## src/rtl/word_array_mem_if.sv

```systemverilog
// Access bus for word_array_mem: request signals from the master,
// read data, status and error strobes back from the array.
interface word_array_mem_if #(
  parameter int WIDTH  = 8,
  parameter int ADDR_W = 4
) ();
  logic              sel;
  logic              op;
  logic [ADDR_W-1:0] addr;
  logic [WIDTH-1:0]  in_bus;
  logic              clr;
  logic [WIDTH-1:0]  out_bus;
  logic              out_valid;
  logic              busy;
  logic              err;

  modport master (
    output sel, op, addr, in_bus, clr,
    input  out_bus, out_valid, busy, err
  );

  modport slave (
    input  sel, op, addr, in_bus, clr,
    output out_bus, out_valid, busy, err
  );
endinterface

```

## src/rtl/word_array_mem.sv

```systemverilog
// DEPTH x WIDTH word array with registered reads, a one-word-per-cycle
// bulk clear and registered error/valid strobes.
module word_array_mem #(
  parameter  int WIDTH  = 8,
  parameter  int DEPTH  = 16,
  localparam int ADDR_W = $clog2(DEPTH)
) (
  input logic             clk,
  input logic             rst_n,
  word_array_mem_if.slave bus
);
  typedef enum logic {IDLE, CLEAR} state_t;

  localparam logic [ADDR_W:0]   DEPTH_X  = (ADDR_W+1)'(DEPTH);
  localparam logic [ADDR_W-1:0] LAST_PTR = ADDR_W'(DEPTH - 1);

  state_t            state_q, state_d;
  logic [ADDR_W-1:0] ptr_q, ptr_d;
  logic [WIDTH-1:0]  mem [DEPTH];
  logic [WIDTH-1:0]  out_bus_q, out_bus_d;
  logic              out_valid_q, out_valid_d;
  logic              err_q, err_d;
  logic              wr_en;
  logic              in_range;

  // Extra bit lets DEPTH itself be compared when DEPTH is a power of two.
  assign in_range = {1'b0, bus.addr} < DEPTH_X;

  always_ff @(posedge clk or negedge rst_n) begin
    if (!rst_n) begin
      state_q <= IDLE;
      ptr_q   <= '0;
    end else begin
      state_q <= state_d;
      ptr_q   <= ptr_d;
    end
  end

  always_comb begin
    state_d = state_q;
    ptr_d   = ptr_q;
    case (state_q)
      IDLE: begin
        if (bus.clr) begin
          state_d = CLEAR;
          ptr_d   = '0;
        end
      end
      CLEAR: begin
        if (ptr_q == LAST_PTR) begin
          state_d = IDLE;
          ptr_d   = '0;
        end else begin
          ptr_d = ptr_q + ADDR_W'(1);
        end
      end
      default: state_d = IDLE;
    endcase
  end

  // A clear request wins over a simultaneous access; the access only errs.
  always_comb begin
    wr_en       = 1'b0;
    err_d       = 1'b0;
    out_valid_d = 1'b0;
    out_bus_d   = out_bus_q;
    case (state_q)
      IDLE: begin
        if (bus.clr) begin
          err_d     = bus.sel;
          out_bus_d = '0;
        end else if (bus.sel) begin
          if (!in_range) begin
            err_d = 1'b1;
          end else if (bus.op) begin
            wr_en = 1'b1;
          end else begin
            out_valid_d = 1'b1;
            out_bus_d   = mem[bus.addr];
          end
        end
      end
      CLEAR:   err_d = bus.sel;
      default: err_d = 1'b0;
    endcase
  end

  always_ff @(posedge clk or negedge rst_n) begin
    if (!rst_n) begin
      for (int i = 0; i < DEPTH; i++) mem[i] <= '0;
      out_bus_q   <= '0;
      out_valid_q <= 1'b0;
      err_q       <= 1'b0;
    end else begin
      out_bus_q   <= out_bus_d;
      out_valid_q <= out_valid_d;
      err_q       <= err_d;
      if (state_q == CLEAR) begin
        mem[ptr_q] <= '0;
      end else if (wr_en) begin
        mem[bus.addr] <= bus.in_bus;
      end
    end
  end

  assign bus.out_bus   = out_bus_q;
  assign bus.out_valid = out_valid_q;
  assign bus.err       = err_q;
  assign bus.busy      = (state_q == CLEAR);
endmodule

```

## src/flat_wrapper.sv

```systemverilog
// flat-port wrapper written by rule: the top's interface ports become plain ports
module word_array_mem_flat 
#(
  parameter  int WIDTH  = 8,
  parameter  int DEPTH  = 16,
  localparam int ADDR_W = $clog2(DEPTH)
)
  (clk, rst_n, bus_sel, bus_op, bus_addr, bus_in_bus, bus_clr, bus_out_bus, bus_out_valid, bus_busy, bus_err);
  word_array_mem_if #(.WIDTH(WIDTH), .ADDR_W(4)) bus_i ();
  input logic clk;
  input logic rst_n;
  input wire logic [$bits(bus_i.sel)-1:0] bus_sel;
  input wire logic [$bits(bus_i.op)-1:0] bus_op;
  input wire logic [$bits(bus_i.addr)-1:0] bus_addr;
  input wire logic [$bits(bus_i.in_bus)-1:0] bus_in_bus;
  input wire logic [$bits(bus_i.clr)-1:0] bus_clr;
  output wire logic [$bits(bus_i.out_bus)-1:0] bus_out_bus;
  output wire logic [$bits(bus_i.out_valid)-1:0] bus_out_valid;
  output wire logic [$bits(bus_i.busy)-1:0] bus_busy;
  output wire logic [$bits(bus_i.err)-1:0] bus_err;
  assign bus_i.sel = bus_sel;
  assign bus_i.op = bus_op;
  assign bus_i.addr = bus_addr;
  assign bus_i.in_bus = bus_in_bus;
  assign bus_i.clr = bus_clr;
  assign bus_out_bus = bus_i.out_bus;
  assign bus_out_valid = bus_i.out_valid;
  assign bus_busy = bus_i.busy;
  assign bus_err = bus_i.err;
  word_array_mem #(.WIDTH(WIDTH), .DEPTH(DEPTH)) u_core (.clk(clk), .rst_n(rst_n), .bus(bus_i));
endmodule
```

## config.mk

```make
export PLATFORM = ihp-sg13g2
export DESIGN_NAME = word_array_mem_flat
export DESIGN_NICKNAME = d
export VERILOG_FILES = /design/src/rtl/word_array_mem_if.sv /design/src/rtl/word_array_mem.sv /design/src/flat_wrapper.sv
export SDC_FILE = /design/constraint.sdc
export NUM_CORES = 1
export LEC_CHECK = 0
export BUFFER_PORTS_ARGS = -buffer_cell sg13g2_buf_4
export CORE_ASPECT_RATIO = 1.75
export CORE_MARGIN = 20
export CORE_UTILIZATION = 50
export CTS_BUF_LIST = sg13g2_buf_2 sg13g2_buf_4 sg13g2_buf_8
export DETAILED_ROUTE_END_ITERATION = 10
export GPL_ROUTABILITY_DRIVEN = 0
export PLACE_DENSITY_LB_ADDON = 0.3
export SYNTH_ARGS = -nofsm -noshare
export SYNTH_HDL_FRONTEND = slang
export SYNTH_SLANG_ARGS = --single-unit
```

## constraint.sdc

```tcl
create_clock -name clk -period 2.2 [get_ports clk]
set_clock_uncertainty 0.2 [all_clocks]
set_input_delay 0.44 -clock clk [delete_from_list [all_inputs] [get_ports clk]]
set_output_delay 0.44 -clock clk [all_outputs]
set_load 0.05 [all_outputs]
```

==> impl_results.md, run 1 <==
* Outcome: finished, violations left
* Failing checks: max-fanout violations
* Synth cell types at 25
* Congestion Overflow GR at 0
* R2R cell count at 6
* Reg-to-reg startpoint: u_core.bus.busy
* Max frequency at approximately 0.60 GHz
* Worst rel slew slack at 79.2%
* CTS Buffer Depth at 3
* Setup Fix Bufs, Post-CTS at 0
* Slew at the pin closest to its max-slew limit at 0.522 ns
* Pwr dens at between 500 and 600 mW/mm2
* Final hold vios at 0
* Max-fanout violation count at 1
* Vias at around 5500
* Worst hold start: u_core.mem[32]
* Die height at between 200 and 300 um
* Clock root cell: buf_8
* Hold Crit Depth at 2
* Peak fanout along the critical path at 8
* Nets at between 700 and 800
* Synth area leaders: dfrbpq_1 55%, a21o_1 11%, mux4_1 9.6%
* Hold Crit Class: flop to flop
* Chip width at 161 um
* CORE AREA at 0.0249 mm2
* FF+latch area at about 0.007 mm2
* VDD IR max at 7.33 mV
* Mapped Cells at roughly 650
* CTS H-tree lvls at 5
* Dpl ws at 0.288 ns
* Total inserted antenna cells at 0
* Final WS setup at roughly 0.53 ns
* Syn Std Cell Area at between 0.01 and 0.015 mm2
* Vias in the first global route at 5409
* Maxcap violations at 0
* Area of the multi-input gates at approximately 0.0051 mm2
* IO Pins at 28
* Initial Util at 51.0%
* All-Layer GR Usage at under 10%
* Clk sinks at 143
* Final instance area at around 0.014 mm2
* Hold Buf Count CTS at 0
* Worst endpoint required time at 2.18 ns
* Fraction of layout instances using a drive strength above 1 at about 12%
* Worst Setup End Kind: flop
* Yosys reg bits at between 100 and 150
* Die area at around 0.040 mm2
* Reg2Reg Capture Point: u_core.mem[70]
* Clk Latency, worst-skew pair at 0.31 ns
* Area Growth Syn to Fin at 12.6%
* Reg clk slew, reported paths at around 0.030 ns
* Synth Warn # at 1
* Pre-antenna DRT Iters at 4
* Starting DRC count in detailed routing at ~410
* Fillers at 1294
* Startpoint types: flop
* Routed Antenna Nets at 0
* Dominant cell type by area after synthesis: dfrbpq_1
* Setup TNS at 0 ns
* RSZ-0062 raised after global routing: no
* Reg-to-reg slack, setup at about 0.53 ns
* Hold_ws at between 0.09 and 0.1 ns
* Syn Nets at between 600 and 700
* Detailed Place HPWL at a little over 20000 um
* Final setup fails at 0
* Post-synthesis area per instance at 19.7 um2
* Final Slew Violations at 0
* CTS-repair resized insts at 0
* Post-synth top area share at 55.0%
* CP Data Arrival Time at around 1.7 ns
* Vias per cell at 7.44
* # rows at 55
* Drt wl/cell at 36.0 um
* Lkg Pwr at 749 nW
* Initial antenna violation count at 0
* Number of port buffers at 27
* Largest net degree at the start of global routing at 17
* Hold EP: u_core.mem[32]
* TritonCTS buffer count at between 40 and 50
* Register area share after synthesis at 55.0%
* Kind of critical path: flop to flop
* Period utilization at between 70% and 80%
* First-pass GRT wire length at ~40000 um
* Final Power at approximately 0.0074 W
* Tapcells at 0
* DRC viols at 0
* Post-Route WL at approximately 26000 um
* Final worst path period need at ~1.7 ns
* DP Area at approximately 0.013 mm2
* CTS tree: built
-- layer usage --
layer	track usage, %	part of all wire [%]	up-vias	routed length (um)
Metal1	-	-	2567	-
Metal2	26.4	59	2711	15500
Metal3	11.1	36	193	9500
Metal4	0.478	5.6	0	1470
Metal5	0	0	-	0
-- report_power, final --
group	total (W)	internal [W]	switching (W)
logic	0.000914	0.000342	0.000572
clock network	0.00250	0.00165	0.000851
registers	0.00400	0.00387	0.000124
total	0.00741	0.00586	0.00155
-- critical path, cell delays in order (launching register included) --
cell and delay [ns]:
dfrbpq_1 0.26, buf_1 0.19, buf_2 0.18, nand2b_1 0.22, buf_1 0.28, nor2_1 0.10, a21o_1 0.12
-- worst max path at each step --
stage | start | to | slack (ns) | depth (start not counted)
CTS | u_core.bus.busy | u_core.mem[70] | 0.55 | 6
global placement | bus_clr | u_core.mem[118] | 0.29 | 5
floorplan | bus_addr[1] | u_core.bus.out_bus[6] | 0.50 | 6
detailed placement | bus_clr | u_core.mem[85] | 0.29 | 5
global route | u_core.bus.busy | u_core.mem[35] | 0.43 | 7
finish | u_core.bus.busy | u_core.mem[70] | 0.53 | 6
-- Yosys cell counts --
master,count
dfrbpq_1,143
nor2_1,121
a21o_1,115
buf_1,54
mux4_1,32
nand2_1,29
a22oi_1,24
inv_1,19
nand3_1,18
o21ai_1,17
nand2b_1,13
mux2_1,8
nand3b_1,8
nor2b_1,8
buf_2,7
or4_1,7
nor3_1,4
nor4_2,4
a21oi_1,3
and2_1,3
buf_4,3
or3_1,2
and3_1,1
or2_1,1
xor2_1,1
-- cell usage in the layout, fill, tap and decap left out, types with 24 or more instances in the layout --
cell and instances:
a22oi_1 24, nor2_1 121, buf_1 58, inv_1 34, mux4_1 32, buf_8 49, dfrbpq_1 143, buf_4 28
a21o_1 115, nand2_1 29
-- flip-flops by register name (all words and copies together) (netlist names) --
| name | count |
|---|---|
| u_core.bus.busy | 1 |
| u_core.bus.err | 1 |
| u_core.bus.out_bus | 8 |
| u_core.bus.out_valid | 1 |
| u_core.mem | 128 |
| u_core.ptr_q | 4 |
-- area by class of cell --
type | instances | area share (%)
flip-flops and latches | 143 | 48.9
multi-input cells | 419 | 35.8
repair buffers | 90 | 6.02
clock inverters | 15 | 0.570
inverters | 19 | 0.721
clock buffers | 49 | 8.06
-- cell families (layout without fill, tap and decap cells) --
family / Yosys count / count (layout) / share of synthesized area (%)
compound gates: 159 / 159 / 14.9
xor+xnor: 1 / 1 / 0.114
mux: 40 / 40 / 10.7
simple gates: 219 / 219 / 14.5
flops: 143 / 143 / 55.0
buf+inv: 83 / 173 / 4.73
-- per-stage QoR --
stage,std cells,utilization [%]
finish,735,57.5
global route,735,57.5
CTS,735,57.5
detailed placement,671,52.5
global placement,671,52.5
floorplan,645,-
Note: power is estimated with default switching activity, not from simulation.
==> run 2, diff against run 1 <==
Clock period 2.2 ns to 1.46 ns, I/O delays scaled along.
==> impl_results.md, run 2 (same netlist as run 1, synthesis figures left out) <==
* Max-fanout violation count at 1 (unchanged)
* Largest net degree at the start of global routing at 17 (unchanged)
* Nets at 800 (+8.3%)
* Clk sinks at 143 (unchanged)
* Final WS setup at 0.110 ns (-0.421 ns)
* Worst Setup End Kind: primary output
* Lkg Pwr at 711 nW (-5.0%)
* Drt wl/cell at 35.0 um (-2.9%)
* DRC viols at 0 (unchanged)
* VDD IR max at 13.6 mV (+86%)
* Final hold vios at 0 (unchanged)
* CTS tree: built
* Pwr dens at 746 mW/mm2 (+44%)
* Initial Util at 51.0% (unchanged)
* TritonCTS buffer count at 49 (unchanged)
* Post-Route WL at 27800 um (+5.1%)
* Crit-path slowest cell: dfrbpq_2
* Total inserted antenna cells at 0 (unchanged)
* Critical path depth at 3 (-3)
* Dpl ws at -0.0641 ns (-0.352 ns)
* CP Data Arrival Time at 0.86 ns (-0.79 ns)
* Worst stage delay on the critical path at 0.21 ns (-0.07 ns)
* Vias at 5640 (+3.1%)
* Peak fanout along the critical path at 8 (unchanged)
* Final Power at 0.0114 W (+54%)
* Die height at 251 um (unchanged)
* Initial antenna violation count at 0 (unchanged)
* # rows at 55 (unchanged)
* CORE AREA at 0.0249 mm2 (unchanged)
* Die area at 0.0403 mm2 (unchanged)
* CTS Buffer Depth at 3 (unchanged)
* Final Slew Violations at 0 (unchanged)
* Startpoint types: flop
* Number of port buffers at 27 (unchanged)
* Reg clk slew, reported paths at 0.03 ns (about the same)
* Vias per cell at 7.09 (-4.8%)
* Period utilization at between 90% and 100%
* Clk Latency, worst-skew pair at 0.31 ns (about the same)
* Hold Crit Class: input pin to async pin
* Buf/Inv on CP at 3 (unchanged)
* Max FFs per register at 128 (unchanged)
* Routed Antenna Nets at 0 (unchanged)
* Worst endpoint required time at 0.97 ns (-1.21 ns)
* Fillers at 1215 (-6.1%)
* R2R cell count at 5 (-1)
* Area Growth Syn to Fin at 20.5%
* Clock root cell: buf_8
* Tapcells at 0 (unchanged)
* Final worst path period need at approximately 1.4 ns
* Vias in the first global route at 5729 (+5.9%)
* All-Layer GR Usage at 9.58% (+0.59 points)
* Chip width at 161 um (unchanged)
* RSZ-0062 raised after global routing: no
* Max frequency at 0.741 GHz
* DP Area at 0.0139 mm2 (+6.3%)
* Congestion Overflow GR at 0 (unchanged)
* Fraction of layout instances using a drive strength above 1 at 19.0% (+7.4 points)
* Slew at the pin closest to its max-slew limit at 0.289 ns (-0.233 ns)
* Worst rel slew slack at 88.5% (+9.3 points)
* Pre-antenna DRT Iters at 5 (+1)
* Hold_ws at 0.0313 ns (-0.0655 ns)
* Outcome: finished, violations left
* Detailed Place HPWL at 21300 um (+5.7%)
* CTS H-tree lvls at 5 (unchanged)
* First-pass GRT wire length at 42500 um (+6.0%)
* Final setup fails at 0 (unchanged)
* Most common cell after layout, fill and taps aside: dfrbpq_1
* Most flops, register: u_core.mem
* Maxcap violations at 0 (unchanged)
* Final instance area at 0.0153 mm2 (+7.0%)
* Starting DRC count in detailed routing at 503 (+22%)
* Kind of critical path: flop to primary output
* IO Pins at 28 (unchanged)
* Delay-heaviest family, CP: buffers and inverters
* Cell Chain, Critical Path: buf_4 -> buf_4 -> buf_8
* Most frequent CP cell: buf_4
* Most frequent cells in the layout: 142 x dfrbpq_1, 121 x nor2_1, 115 x a21o_1
* Failing checks: max-fanout violations
==> run 2: cell count changes in the layout (fill, tap and decap cells not counted), sizes merged <==
cell / change
dlygate4sd3: +9
buf: +52
==> run 2: worst register-to-register path, stage by stage, from the launching register on <==
cell	delay (ns)
dfrbpq_2	0.21
nor2b_1	0.16
nor2b_1	0.23
a22oi_1	0.16
buf_4	0.14
a21o_1	0.13
==> run 2: timing repair <==
action,CTS,global route
setup buffers,0,0
setup endpoints to repair,1,1
gates resized for setup,4,2
cloned,0,0
hold buffers,9,0
hold endpoints to repair,17,0
==> run 2: final timing paths <==
path / start / to / slack, ns
worst max-delay path: u_core.bus.busy / bus_busy / 0.11
worst max register to register: u_core.bus.busy / u_core.mem[121] / 0.12
min in group clk: bus_sel / u_core.bus.out_valid / 0.07
max in group asynchronous: rst_n / u_core.mem[86] / 0.50
worst min-delay path: rst_n / u_core.mem[103] / 0.03
worst min register to register: u_core.mem[35] / u_core.mem[35] / 0.10
==> run 2: per-stage QoR <==
| step | utilization [%] | cells | setup TNS [ns] |
|---|---|---|---|
| CTS | 61.4 | 796 | 0 |
| floorplan | - | 645 | 0 |
| finish | 61.5 | 796 | 0 |
| global route | 61.5 | 796 | 0 |
| global placement | 55.8 | 722 | -1.13 |
| detailed placement | 55.8 | 723 | -1.77 |
==> run 2: final cells by class <==
cell class / count / area [um2] / share of cell area [%]
Sequential cell: 143 / 7010 / 45.7
Multi-Input combinational cell: 419 / 5130 / 33.4
Timing Repair Buffer: 151 / 1870 / 12.2
Clock buffer: 49 / 1160 / 7.53
Inverter: 19 / 103 / 0.674
Clock inverter: 15 / 81.6 / 0.532
==> run 2: report_power, final <==
part	internal (W)	switching (W)	total [W]
registers	0.00584	0.000187	0.00603
logic	0.000716	0.000917	0.00163
clock network	0.00248	0.00130	0.00379
total	0.00904	0.00241	0.0114
==> run 2: routing by layer <==
layer | share of wire, % | global-route usage (%) | routed length [um]
Metal2 | 58 | 28.2 | 16200
Metal3 | 35 | 11.5 | 9680
Metal4 | 7.0 | 0.831 | 1950
Metal5 | 0.12 | 0 | 34
==> run 3, diff against run 2 <==
Settings changed: CORE_UTILIZATION 50 to 55.
==> impl_results.md, run 3 (same netlist as run 1, synthesis figures left out) <==
* Outcome: finished, violations left
* Failing checks: max-fanout violations
* Chip width at 155 um (-3.5%)
* Nets at 794 (-0.75%)
* Vias at 5531 (-1.9%)
* Period utilization at 93.8% (+1.3 points)
* All-Layer GR Usage at 9.66% (+0.085 points)
* Final setup fails at 0 (unchanged)
* Max frequency at 0.731 GHz (-1.3%)
* Startpoint types: flop
* Max FFs per register at 128 (unchanged)
* CTS Buffer Depth at 3 (unchanged)
* Clock root cell: buf_8
* Final Slew Violations at 0 (unchanged)
* Most common cell after layout, fill and taps aside: dfrbpq_1
* Max-fanout violation count at 1 (unchanged)
* Congestion Overflow GR at 0 (unchanged)
* Tapcells at 0 (unchanged)
* Worst Setup End Kind: primary output
* Lkg Pwr at 568 nW (-20%)
* Die area at 0.0374 mm2 (-7.3%)
* First-pass GRT wire length at 40300 um (-5.3%)
* Final Power at 0.0114 W (-0.67%)
* Hold Crit Class: input pin to flop
* Cell-internal power at 0.00902 W (-0.19%)
* Worst rel slew slack at 88.1% (-0.40 points)
* Final WS setup at 0.0912 ns (-0.0185 ns)
* Initial Util at 56.5% (+5.4 points)
* Gate power share at 13.7% (-0.6 points)
* # rows at 52 (-5.5%)
* Flop pwr share at 53.0% (+0.3 points)
* Setup Fix Bufs, Post-CTS at 0 (unchanged)
* IO Pins at 28 (unchanged)
* Starting DRC count in detailed routing at 376 (-25%)
* Clk sinks at 143 (unchanged)
* Slew at the pin closest to its max-slew limit at 0.299 ns (+0.0101 ns)
* Pre-antenna DRT Iters at 4 (-1)
* CTS H-tree lvls at 5 (unchanged)
* Clk pwr share at 33.2% (about the same)
* DRC viols at 0 (unchanged)
* Clk Latency, worst-skew pair at 0.30 ns (about the same)
* Fraction of layout instances using a drive strength above 1 at 18.0% (-1.0 points)
* Die height at 241 um (-3.9%)
* TritonCTS buffer count at 49 (unchanged)
* Maxcap violations at 0 (unchanged)
* Area Growth Syn to Fin at 20.2%
* Kind of critical path: flop to primary output
* Sw frac at 20.6% (-0.37 points)
* RSZ-0062 raised after global routing: no
* Fillers at 1000 (-18%)
* Worst endpoint required time at 0.97 ns (about the same)
* Most frequent cells in the layout: 142 x dfrbpq_1, 121 x nor2_1, 115 x a21o_1
* Dpl ws at -0.0422 ns (+0.0220 ns)
* Vias per cell at 7.00 (-1.2%)
* Reg clk slew, reported paths at 0.03 ns (about the same)
* CTS tree: built
* Initial antenna violation count at 0 (unchanged)
* Final hold vios at 0 (unchanged)
* Largest net degree at the start of global routing at 17 (unchanged)
* Pwr dens at 742 mW/mm2 (-0.49%)
* Routed Antenna Nets at 0 (unchanged)
* Final worst path period need at 1.37 ns (+0.0185 ns)
* Total inserted antenna cells at 0 (unchanged)
* Peak fanout along the critical path at 6 (-2)
* Reg-to-reg slack, setup at 0.13 ns (about the same)
* Detailed Place HPWL at 20100 um (-5.7%)
* Post-Route WL at 25900 um (-6.8%)
* Most flops, register: u_core.mem
* Drt wl/cell at 32.8 um (-6.1%)
* Number of port buffers at 27 (unchanged)
* P_sw at 0.00235 W (-2.4%)
* VDD IR max at 19.4 mV (+43%)
* Vias in the first global route at 5634 (-1.7%)
* CP Data Arrival Time at 0.88 ns (+0.02 ns)
* CORE AREA at 0.0225 mm2 (-9.6%)
-- run 3: timing repair --
action                     in CTS  in global routing
gates resized for setup         1                  1
hold buffers                    9                  0
setup endpoints to repair       1                  7
pin swaps                       0                  0
hold endpoints to repair       17                  0
-- run 3: final cells by class --
class | instances | area (um2) | share of cell area (%)
sequential | 143 | 7010 | 45.8
multi-input combinational | 419 | 5130 | 33.5
timing repair buffer | 145 | 1840 | 12.0
clock buffer | 49 | 1160 | 7.55
inverter | 19 | 103 | 0.675
clock inverter | 15 | 81.6 | 0.533
-- run 3: stage by stage --
stage	cell area, um2	TNS [ns]	instances	hold slack (ns)	util [%]
final	15300	0	790	0.0487	67.9
after global routing	15300	0	790	0.0384	67.9
after CTS	15300	0	790	0.0398	67.9
after detailed placement	13900	-1.90	717	0.0901	61.7
after global placement	13900	-0.0505	717	0.0831	61.7
after floorplan	12700	0	645	0.0667	-
-- run 3: per-layer routing --
metal	GRT usage, %	routed length [um]
Metal2	27.7	15000
Metal3	11.9	9070
Metal4	1.14	1820
Metal5	0	0
-- run 3: critical path, cell delays in order, from the launching register on --
cell	delay, ns
dfrbpq_2	0.21
buf_1	0.11
buf_2	0.12
buf_4	0.14
-- run 3: power by group through the flow --
| stage | clock [W] | combinational, W | sequential [W] |
|---|---|---|---|
| 2_1_floorplan | 0 | 0.000927 | 0.00602 |
| 3_3_place_gp | 0 | 0.00149 | 0.00605 |
| 3_5_place_dp | 0 | 0.00153 | 0.00607 |
| 4_1_cts | 0.00377 | 0.00155 | 0.00603 |
| 5_1_grt | 0.00396 | 0.00169 | 0.00606 |
| 6_report | 0.00378 | 0.00156 | 0.00603 |
-- run 3: path summary, 6_finish.rpt --
check	startpoint	to	cells past startpoint
max in group asynchronous	rst_n	u_core.mem[14]	3
hold / removal	bus_sel	u_core.bus.out_valid	3
min in group asynchronous	rst_n	u_core.mem[91]	2
setup reg to reg	u_core.bus.busy	u_core.mem[29]	5
hold reg to reg	u_core.mem[39]	u_core.mem[39]	2
setup / recovery	u_core.bus.busy	bus_busy	3
